## src/rtl/spi_mem_pkg.sv

```systemverilog
// Shared definitions for the SPI-to-memory bridge.
// Contents: FSM state encoding, 2-bit command codes, status register bit
// positions and the status register width.
package spi_mem_pkg;

   typedef enum logic [3:0] {
      ST_IDLE,
      ST_CMD,
      ST_ADDR,
      ST_WDATA,
      ST_RDUMMY,
      ST_RDATA,
      ST_SDUMMY,
      ST_SDATA,
      ST_DROP
   } spi_mem_state_e;

   localparam logic [1:0] CMD_WRITE  = 2'b00;
   localparam logic [1:0] CMD_READ   = 2'b01;
   localparam logic [1:0] CMD_STATUS = 2'b10;
   localparam logic [1:0] CMD_RSVD   = 2'b11;

   localparam int STATUS_W     = 8;
   localparam int STAT_WRAP    = 0;  // address wrapped max->0 inside a burst
   localparam int STAT_RSVD    = 1;  // reserved command received
   localparam int STAT_PARTIAL = 2;  // WRITE frame ended mid-word

endpackage

```

## src/rtl/spi_mem_ram.sv

```systemverilog
// Single-port DW x 2^AW RAM: synchronous write, registered one-cycle read.
// Ports:
//   clk    system clock
//   we     write enable, writes wdata to mem[addr] on the rising edge
//   addr   word address (shared by read and write)
//   wdata  write data
//   rdata  mem[addr] as sampled on the previous rising edge (read-first)
module spi_mem_ram #(
   parameter int DW = 8,
   parameter int AW = 8
) (
   input  logic          clk,
   input  logic          we,
   input  logic [AW-1:0] addr,
   input  logic [DW-1:0] wdata,
   output logic [DW-1:0] rdata
);

   logic [DW-1:0] mem [2**AW];

   // NOTE: the array and the read register carry no reset so the tools can
   // map them onto block RAM; contents survive a bridge reset.
   always_ff @(posedge clk) begin
      if (we) mem[addr] <= wdata;
      rdata <= mem[addr];
   end

endmodule

```

## src/rtl/spi_mem_bridge.sv

```systemverilog
// SPI slave to memory bridge with burst transfers. MOSI and SS_n are sampled
// on the system clock. A frame is CMD (2 bits), ADDR (AW bits, WRITE/READ
// only) and then any number of payload bits; the address auto-increments
// once per data word. A sticky 8-bit status register is readable over SPI.
// Ports:
//   clk   system clock, all activity on the rising edge
//   rst   synchronous active-high reset, priority over SS_n/MOSI
//   SS_n  slave select, active low; high at any edge returns to IDLE
//   MOSI  serial data in, MSB first
//   MISO  serial data out, MSB first, registered
//   busy  high whenever the FSM is not in IDLE
module spi_mem_bridge
   import spi_mem_pkg::*;
#(
   parameter int DW = 8,
   parameter int AW = 8
) (
   input  logic clk,
   input  logic rst,
   input  logic SS_n,
   input  logic MOSI,
   output logic MISO,
   output logic busy
);

   // One bit counter serves the address, data word and status fields.
   localparam int MAX_DA = (DW > AW) ? DW : AW;
   localparam int MAX_W  = (MAX_DA > STATUS_W) ? MAX_DA : STATUS_W;
   localparam int CNT_W  = $clog2(MAX_W);

   localparam logic [CNT_W-1:0] LAST_DATA = CNT_W'(DW - 1);
   localparam logic [CNT_W-1:0] LAST_ADDR = CNT_W'(AW - 1);
   localparam logic [CNT_W-1:0] LAST_STAT = CNT_W'(STATUS_W - 1);
   localparam logic [AW-1:0]    ADDR_MAX  = '1;

   spi_mem_state_e      state_q, state_d;
   logic [CNT_W-1:0]    cnt_q;
   logic [1:0]          cmd_q;
   logic [1:0]          cmd_full;
   logic [AW-1:0]       addr_q;
   logic [DW-1:0]       rx_sr;
   logic [DW-1:0]       tx_sr;
   logic [STATUS_W-1:0] stat_sr;
   logic [STATUS_W-1:0] status_q;
   logic [STATUS_W-1:0] status_set;
   logic                status_clr;
   logic                miso_q;
   logic                ram_we;
   logic [DW-1:0]       ram_wdata;
   logic [DW-1:0]       ram_rdata;

   spi_mem_ram #(.DW(DW), .AW(AW)) u_ram (
      .clk   (clk),
      .we    (ram_we),
      .addr  (addr_q),
      .wdata (ram_wdata),
      .rdata (ram_rdata)
   );

   assign MISO = miso_q;
   assign busy = (state_q != ST_IDLE);

   // In CMD the first command bit is already in cmd_q[0]; MOSI is CMD[0].
   assign cmd_full = {cmd_q[0], MOSI};

   // ---------------- FSM state register ----------------
   always_ff @(posedge clk) begin
      if (rst) state_q <= ST_IDLE;
      else     state_q <= state_d;
   end

   // ---------------- FSM next state ----------------
   always_comb begin
      state_d = state_q;
      case (state_q)
         ST_IDLE:   state_d = ST_CMD;
         ST_CMD: begin
            case (cmd_full)
               CMD_WRITE, CMD_READ: state_d = ST_ADDR;
               CMD_STATUS:          state_d = ST_SDUMMY;
               default:             state_d = ST_DROP;
            endcase
         end
         ST_ADDR:   if (cnt_q == LAST_ADDR)
                       state_d = (cmd_q == CMD_READ) ? ST_RDUMMY : ST_WDATA;
         ST_WDATA:  state_d = ST_WDATA;
         ST_RDUMMY: state_d = ST_RDATA;
         ST_RDATA:  state_d = ST_RDATA;
         ST_SDUMMY: state_d = ST_SDATA;
         ST_SDATA:  if (cnt_q == LAST_STAT) state_d = ST_DROP;
         ST_DROP:   state_d = ST_DROP;
         default:   state_d = ST_IDLE;
      endcase
      // Deselect wins in every state; IDLE simply stays put.
      if (SS_n) state_d = ST_IDLE;
   end

   // ---------------- Memory write and status events ----------------
   // NOTE: every signal driven here gets a default first, so no path can
   // leave one unassigned and infer a latch.
   always_comb begin
      ram_wdata  = (rx_sr << 1) | DW'(MOSI);
      ram_we     = 1'b0;
      status_clr = 1'b0;
      status_set = '0;
      if (!rst && !SS_n) begin
         case (state_q)
            ST_CMD:
               if (cmd_full == CMD_RSVD) status_set[STAT_RSVD] = 1'b1;
            ST_WDATA:
               if (cnt_q == LAST_DATA) begin
                  ram_we = 1'b1;
                  if (addr_q == ADDR_MAX) status_set[STAT_WRAP] = 1'b1;
               end
            // Read address advances at the first bit of each word (prefetch).
            ST_RDATA:
               if (cnt_q == '0 && addr_q == ADDR_MAX) status_set[STAT_WRAP] = 1'b1;
            ST_SDATA:
               if (cnt_q == LAST_STAT) status_clr = 1'b1;
            default: ;
         endcase
      end
      if (!rst && SS_n && state_q == ST_WDATA && cnt_q != '0)
         status_set[STAT_PARTIAL] = 1'b1;
   end

   // ---------------- Datapath ----------------
   // NOTE: all registers here use non-blocking assignments so every read in
   // this block sees the pre-edge value regardless of statement order.
   always_ff @(posedge clk) begin
      if (rst) begin
         cnt_q    <= '0;
         cmd_q    <= '0;
         addr_q   <= '0;
         rx_sr    <= '0;
         tx_sr    <= '0;
         stat_sr  <= '0;
         status_q <= '0;
         miso_q   <= 1'b0;
      end else begin
         // A set event on the clearing edge survives the clear.
         status_q <= (status_clr ? '0 : status_q) | status_set;
         miso_q   <= 1'b0;
         if (SS_n) begin
            cnt_q <= '0;
         end else begin
            case (state_q)
               ST_IDLE: begin
                  cmd_q <= {1'b0, MOSI};
                  cnt_q <= '0;
               end
               ST_CMD: begin
                  cmd_q <= cmd_full;
                  cnt_q <= '0;
               end
               ST_ADDR: begin
                  addr_q <= (addr_q << 1) | AW'(MOSI);
                  cnt_q  <= (cnt_q == LAST_ADDR) ? '0 : cnt_q + CNT_W'(1);
               end
               ST_WDATA: begin
                  rx_sr <= ram_wdata;
                  if (cnt_q == LAST_DATA) begin
                     cnt_q  <= '0;
                     addr_q <= addr_q + AW'(1);
                  end else begin
                     cnt_q <= cnt_q + CNT_W'(1);
                  end
               end
               ST_RDUMMY: cnt_q <= '0;
               ST_RDATA: begin
                  // First bit comes straight from the RAM; the rest shift out
                  // while the RAM fetches the following word.
                  if (cnt_q == '0) begin
                     miso_q <= ram_rdata[DW-1];
                     tx_sr  <= ram_rdata << 1;
                     addr_q <= addr_q + AW'(1);
                  end else begin
                     miso_q <= tx_sr[DW-1];
                     tx_sr  <= tx_sr << 1;
                  end
                  cnt_q <= (cnt_q == LAST_DATA) ? '0 : cnt_q + CNT_W'(1);
               end
               ST_SDUMMY: begin
                  stat_sr <= status_q;
                  cnt_q   <= '0;
               end
               ST_SDATA: begin
                  miso_q  <= stat_sr[STATUS_W-1];
                  stat_sr <= stat_sr << 1;
                  cnt_q   <= cnt_q + CNT_W'(1);
               end
               default: ;
            endcase
         end
      end
   end

endmodule

```

## config.mk

```make
export PLATFORM = asap7
export DESIGN_NAME = spi_mem_bridge
export DESIGN_NICKNAME = d
export VERILOG_FILES = /design/src/rtl/spi_mem_pkg.sv /design/src/rtl/spi_mem_ram.sv /design/src/rtl/spi_mem_bridge.sv
export SDC_FILE = /design/constraint.sdc
export NUM_CORES = 2
export LEC_CHECK = 0
export BUFFER_PORTS_ARGS = -buffer_cell BUFx2_ASAP7_75t_R
export CELL_PAD_IN_SITES_DETAIL_PLACEMENT = 0
export CELL_PAD_IN_SITES_GLOBAL_PLACEMENT = 1
export CORE_MARGIN = 1
export CORE_UTILIZATION = 48
export CORNER = TC
export CTS_BUF_LIST = BUFx8_ASAP7_75t_R
export CTS_CLUSTER_SIZE = 40
export DETAILED_ROUTE_END_ITERATION = 8
export HOLD_SLACK_MARGIN = 8.0
export PLACE_DENSITY = 0.87
export SLEW_MARGIN = 25
export SYNTH_ARGS = -nofsm -noshare
export SYNTH_HDL_FRONTEND = slang
export SYNTH_SLANG_ARGS = --single-unit
```

## constraint.sdc

```tcl
# times in ps, capacitances in fF
create_clock -name clk -period 368 [get_ports clk]
set_input_delay 55.2 -clock clk [delete_from_list [all_inputs] [get_ports clk]]
set_output_delay 55.2 -clock clk [all_outputs]
set_load 1 [all_outputs]
```

After elaboration in Yosys (flattened, before gate mapping)
Memory sizes are Yosys's and may differ from the RTL's. A register that Yosys moved wholly into a read port is not among the register bits.
Index checks and enable logic that the tools add are counted.

storage, ports and cells
  register bits = 49
  bits in writable memories = 2,048
  input port bits = 4
  output and inout bits = 2
  word-level logic and storage cells = 92
  memories = 1

memories
  name       words  width  rd ports  clocked after memory_dff  write ports  line               text
  u_ram.mem  256    8      1         1                         1            spi_mem_ram.sv:19  logic [DW-1:0] mem [2**AW];

cells by class
  add/subtract/negate cells = 2
  equal/unequal tests = 18
  mux-type cells = 31
  bitwise gates (word level) = 4
  reductions and logical operators = 27

operator list
  operator               count
  $mux W8                4
  $pmux W4 S8            1
  $pmux W8 S3            1
  $eq A4 B3 Y1 const B   4
  $or A8 B1 Y8           2
  $pmux W8 S2            1
  $mux W1                14
  $reduce_and A2 Y1      5
  $pmux W3 S3            1
  $reduce_bool A3 Y1     3
  $add A8 B1 Y8 const B  1
  $eq A4 B2 Y1 const B   2
  $eq A8 B8 Y1 const B   1
  $mux W4                2
  $ne A2 B2 Y1 const B   4
  $or A8 B3 Y8           1
  $pmux W4 S2            1
  $mux W3                2
  $reduce_or A2 Y1       3
  $logic_and A1 B1 Y1    5
  $eq A2 B1 Y1 const B   2
  $eq A2 B2 Y1 const B   2
  $eq A4 B1 Y1 const B   1
  $eq A4 B4 Y1 const B   1
  15 further kinds       18

Longest topological paths before layout
  word-level depth = 6
  mapped depth = 12
  depth with buffers taken out = 7

By module
A second synthesis with hierarchy kept.

second synthesis, totals
  cells, all modules = 11,268
  area, all modules = 1,425.122 µm²

by module, submodules not included
  module          times used  cells an instance  area each (µm²)  seq. area each (µm²)
  spi_mem_ram     1           10,983             1,389.168        599.530
  spi_mem_bridge  1           285                35.954           12.539

Least setup slack after synthesis
Ideal clock, no wire load.

  path kind = reg-to-reg
  start point = register cnt_q[0]
  end point = memory u_ram.mem[80][6]
  setup time = 18.0 ps
  data arrival time = 344.1 ps
  required time = 350.0 ps
  setup slack = 5.9 ps
  stages on the path, launching flop included = 12
  buffers on the path = 4
  period minus slack after synthesis = 362.1 ps
  cell sequence = DFFHQNx1 OR3x1 INVx1 AND3x4 BUFx6f AND3x1 BUFx6f BUFx12f NAND2x2 BUFx6f NAND2x1 OA21x2

between the ends
  word-level cells in the longest chain between the ends = 6

ends and longest elaborated chain
  item                           line                   text
  start, declared                spi_mem_bridge.sv:37   logic [CNT_W-1:0] cnt_q;
  start signal, assigned         spi_mem_bridge.sv:158  cnt_q <= (cnt_q == LAST_ADDR) ? '0 : cnt_q + CNT_W'(1);
  start signal, assigned         spi_mem_bridge.sv:166  cnt_q <= cnt_q + CNT_W'(1);
  start signal, assigned         spi_mem_bridge.sv:181  cnt_q <= (cnt_q == LAST_DATA) ? '0 : cnt_q + CNT_W'(1);
  $eq A3 B3 Y1                   spi_mem_bridge.sv:111  if (cnt_q == LAST_DATA) begin
  $mux W1                        spi_mem_bridge.sv:111
  $mux W1                        spi_mem_bridge.sv:107  case (state_q)
  $mux W1                        spi_mem_bridge.sv:106  if (!rst && !SS_n) begin
  $mux W1                        spi_mem_ram.sv:24      if (we) mem[addr] <= wdata;
  $mux W1 (not written as such)  spi_mem_ram.sv:24
  end, declared                  spi_mem_ram.sv:19

Every way passes these cells.

==> flow_results.xml <==
<?xml version="1.0" encoding="UTF-8"?>
<metrics>
  <group name="status">
    <metric name="status" unit="">finished with violations</metric>
    <metric name="failed_checks" unit="">negative setup slack</metric>
  </group>
  <group name="timing">
    <metric name="fin_hold_ws" unit="ps">42.6</metric>
    <metric name="timing.final.crit_share" unit="%">117</metric>
    <metric name="final-setup-viol-count" unit="">933</metric>
    <metric name="period_minus_slack" unit="ps">431</metric>
    <metric name="final.setup.worst_slack" unit="ps">-63.4</metric>
    <metric name="grt_setup_unrepaired" unit="">yes</metric>
    <metric name="finalMaxSlewViolations" unit="">0</metric>
    <metric name="worst_slew_pin_slew" unit="ps">221</metric>
    <metric name="slew_headroom" unit="%">31.0</metric>
    <metric name="maxClockFrequency" unit="GHz">2.32</metric>
    <metric name="worst_clock_skew" unit="ps">14.1</metric>
    <metric name="finalHoldViolCount" unit="">0</metric>
  </group>
  <group name="grt">
    <metric name="via_count_of_the_first_global_routing_pass" unit="">91000</metric>
    <metric name="track_usage" unit="%">12.4</metric>
    <metric name="grt_first_pass_wirelength" unit="µm">52200</metric>
    <metric name="grt-ovfl-total" unit="">0</metric>
    <metric name="grt_start_max_net_pins" unit="">96</metric>
  </group>
  <group name="worst_setup_path">
    <metric name="cp_data_required_time" unit="ps">491</metric>
    <metric name="reg2reg_slack" unit="ps">-63</metric>
    <metric name="r2r-start" unit="">addr_q[0]</metric>
    <metric name="critical_path.startpoint_type" unit="">register</metric>
    <metric name="worst-endpoint-arrival" unit="ps">555</metric>
    <metric name="critical_path.max_fanout" unit="">19</metric>
    <metric name="critPathCaptureType" unit="">register</metric>
    <metric name="critical_path_class" unit="">reg -&gt; reg</metric>
    <metric name="rr_endpoint" unit="">u_ram.rdata[3]</metric>
    <metric name="worst-r2r-cell-count" unit="">8</metric>
  </group>
  <group name="logic_synthesis">
    <metric name="synth.yosys.warnings" unit="">1</metric>
    <metric name="synth_seq_cells" unit="">2099</metric>
    <metric name="ys_top_cells_by_area" unit="">DFFHQNx1_ASAP7_75t_R 42%, NAND2x1_ASAP7_75t_R 12%, OA21x2_ASAP7_75t_R 12%</metric>
    <metric name="synth.avg_cell_area" unit="µm²">0.128</metric>
    <metric name="syn_area" unit="µm²">1460</metric>
    <metric name="yosys.area.top_type" unit="">DFFHQNx1_ASAP7_75t_R</metric>
    <metric name="synth.net_count" unit="">11300</metric>
    <metric name="yosys.cell_types.count" unit="">39</metric>
    <metric name="synthCells" unit="">11300</metric>
    <metric name="post-synth-top-area-fraction" unit="%">42.1</metric>
    <metric name="share_of_the_yosys_chip_area_belonging_to_registers" unit="%">42.1</metric>
  </group>
  <group name="clock_network">
    <metric name="worst_skew_pair.late_latency" unit="ps">136</metric>
    <metric name="cts_tree" unit="">done</metric>
    <metric name="htree_num_levels" unit="">4</metric>
    <metric name="clk_pin_slew_worst_paths" unit="ps">15</metric>
    <metric name="clock_sink_count" unit="">2099</metric>
    <metric name="ctsLongestPathBuffers" unit="">4</metric>
    <metric name="tritoncts.num_buffers" unit="">245</metric>
    <metric name="cts.root.buffer_cell" unit="">BUFx8_ASAP7_75t_R</metric>
  </group>
  <group name="drt">
    <metric name="detail_route.vias_per_cell" unit="">8.72</metric>
    <metric name="drt_first_pass_iters" unit="">5</metric>
    <metric name="via_count" unit="">105000</metric>
    <metric name="drt_iter0_markers" unit="">3246</metric>
    <metric name="drt_wl_total" unit="µm">35300</metric>
    <metric name="ant_nets" unit="">0</metric>
    <metric name="post_drt_wl_per_cell" unit="µm">2.94</metric>
    <metric name="drc" unit="">0</metric>
  </group>
  <group name="cells_and_area">
    <metric name="antenna-diode-count" unit="">0</metric>
    <metric name="post_route_cells_drive_above_1_share" unit="%">38.2</metric>
    <metric name="area.sequential" unit="µm²">612</metric>
    <metric name="flow.area_growth_from_synthesis" unit="%">6.30</metric>
    <metric name="fillerInstances" unit="">14200</metric>
    <metric name="fin_util" unit="%">51.3</metric>
    <metric name="area_occupied_by_multi_input_gates" unit="µm²">713</metric>
    <metric name="final_net_count" unit="">11200</metric>
  </group>
  <group name="die">
    <metric name="start_util" unit="%">48.2</metric>
    <metric name="dieArea" unit="µm²">3260</metric>
    <metric name="fp.dieW" unit="µm">57.1</metric>
    <metric name="num_io_pins" unit="">6</metric>
    <metric name="num_rows" unit="">203</metric>
    <metric name="die_h" unit="µm">57.1</metric>
    <metric name="fp.coreArea" unit="µm²">3020</metric>
  </group>
  <group name="place">
    <metric name="hpwlAfterDp" unit="µm">23300</metric>
    <metric name="gpl.final_weighted_congestion" unit="">0.605</metric>
    <metric name="placement.io_buffers" unit="">5</metric>
  </group>
  <group name="hold_path">
    <metric name="holdCritStartpoint" unit="">MOSI</metric>
    <metric name="hold_path_depth" unit="">4</metric>
    <metric name="hold_end" unit="">u_ram.mem[92][0]</metric>
    <metric name="worstHoldPathType" unit="">in -&gt; reg</metric>
  </group>
  <group name="pwr">
    <metric name="power_per_cell_area" unit="nW/µm²">7890</metric>
    <metric name="ir_worst_vdd" unit="µV">4680</metric>
    <metric name="p_leak" unit="µW">1.84</metric>
  </group>
  <group name="job">
    <metric name="cap_viol_max_count" unit="">0</metric>
  </group>
</metrics>
==> metal layers <==
| layer | track usage, % | vias up | routed length, µm |
|---|---|---|---|
| M1 | - | 38600 | - |
| M2 | 30.1 | 58100 | 12700 |
| M3 | 25.8 | 7369 | 17500 |
| M4 | 2.52 | 605 | 4440 |
| M5 | 1.79 | 2 | 705 |
| M6 | 0 | 0 | 3 |
| M7 | 0 | - | 0 |
==> Yosys cell counts, drive strengths merged <==
cell       n
AND4      44
NOR2      18
OA211   1052
OR5        1
AO221      2
OR2       24
BUF     1104
AND2      34
XNOR2      3
DFFHQN  2099
NAND2   2126
AOI21    338
NOR3       1
AND3     368
OAI21      4
OR4        8
AO32       3
AO21    1027
INV     1054
OA33     256
AOI211     8
AO22       2
AND5       2
OA21    1717
OA22       9
OR3       19
OAI22      7
AOI22      1
==> how the worst max path moves through the flow <==
| stage | from | to |
|---|---|---|
| 2_1_floorplan | cnt_q[0] | u_ram.mem[80][6] |
| 5_1_grt | addr_q[0] | u_ram.rdata[6] |
| 6_report | addr_q[0] | u_ram.rdata[3] |
| 3_3_place_gp | addr_q[0] | u_ram.rdata[4] |
| 4_1_cts | addr_q[0] | u_ram.rdata[5] |
| 3_5_place_dp | addr_q[0] | u_ram.rdata[4] |
==> power by group <==
| part | total (µW) | switching [µW] | leakage [µW] | internal, µW |
|---|---|---|---|---|
| sequential | 6770 | 1.83 | 0.451 | 6760 |
| combinational | 218 | 133 | 1.31 | 84.2 |
| clock | 5220 | 2410 | 0.0757 | 2810 |
==> metrics by stage <==
step | instances | power [µW] | setup WS (ps) | setup TNS (ps) | area [µm²]
after global routing | 12000 | 12400 | -60.3 | -13788 | 1550
after CTS | 12000 | 12200 | -37.3 | -1384 | 1540
after floorplan | 11300 | 7150 | 5.93 | 0 | 1460
after global placement | 11600 | 7180 | -44.0 | -5378 | 1470
final | 12000 | 12200 | -63.4 | -6510 | 1550
after detailed placement | 11600 | 7190 | -45.9 | -6166 | 1470
==> repair_timing <==
action	in CTS	in global routing
endpoints found under the setup margin	1057	1596
hold buffers	12	0
gates resized for setup	104	69
pin swaps	8	24
gates cloned	5	9
setup buffers	13	5
hold endpoints to repair	71	0
==> state kept, by name, summed over array words and instances, names as in the netlist <==
| name | count |
|---|---|
| rx_sr | 7 |
| u_ram.rdata | 8 |
| addr_q | 8 |
| tx_sr | 7 |
| state_q | 4 |
| MISO | 1 |
| stat_sr | 8 |
| status_q | 3 |
| cnt_q | 3 |
| cmd_q | 2 |
| u_ram.mem | 2048 |
==> placed cells by master, fill, tap and decap left out, types with 23 or more instances in the layout <==
cell type | netlist | final
DFFHQNx1_ASAP7_75t_R | 2099 | 2096
NAND2x1_ASAP7_75t_R | 2016 | 1985
OA21x2_ASAP7_75t_R | 1717 | 1717
INVx1_ASAP7_75t_R | 1052 | 1128
OA211x2_ASAP7_75t_R | 1052 | 1052
AO21x1_ASAP7_75t_R | 1027 | 1025
AND3x1_ASAP7_75t_R | 367 | 357
BUFx6f_ASAP7_75t_R | 38 | 353
AOI21x1_ASAP7_75t_R | 338 | 338
BUFx8_ASAP7_75t_R | 0 | 301
BUFx3_ASAP7_75t_R | 132 | 292
OA33x2_ASAP7_75t_R | 256 | 256
NAND2x2_ASAP7_75t_R | 110 | 147
AND4x1_ASAP7_75t_R | 43 | 36
BUFx12f_ASAP7_75t_R | 8 | 33
AND2x2_ASAP7_75t_R | 34 | 31
BUFx10_ASAP7_75t_R | 0 | 30
OR2x2_ASAP7_75t_R | 24 | 23
==> critical path: stages (launching register included) <==
cell                  delay, ps
DFFHQNx3_ASAP7_75t_R         80
BUFx10_ASAP7_75t_R           35
BUFx24_ASAP7_75t_R           54
OA211x2_ASAP7_75t_R          38
OA33x2_ASAP7_75t_R           43
AO21x1_ASAP7_75t_R           27
AND4x1_ASAP7_75t_R           24
OA22x2_ASAP7_75t_R           36
OA211x2_ASAP7_75t_R          44
==> cell type report <==
class / instances / share of cell area [%]
well taps: 611 / 1.15
inverters: 1054 / 3.01
multi-input cells: 7081 / 46.1
flip-flops and latches: 2099 / 39.6
clock inverters: 112 / 0.363
repair buffers: 752 / 6.41
clock buffers: 300 / 3.39
==> kinds of logic (layout without fill, tap and decap cells) <==
family	after synthesis	after routing	share of synthesized area, %
DFF	2099	2099	42.1
buffers and inverters	2158	2218	9.19
xor gates and xnor gates	3	3	0.0331
AOI/OAI and AO/OA	4426	4426	32.3
and+or+nand+nor	2645	2652	16.4
Power figures use the tool's default switching activity.
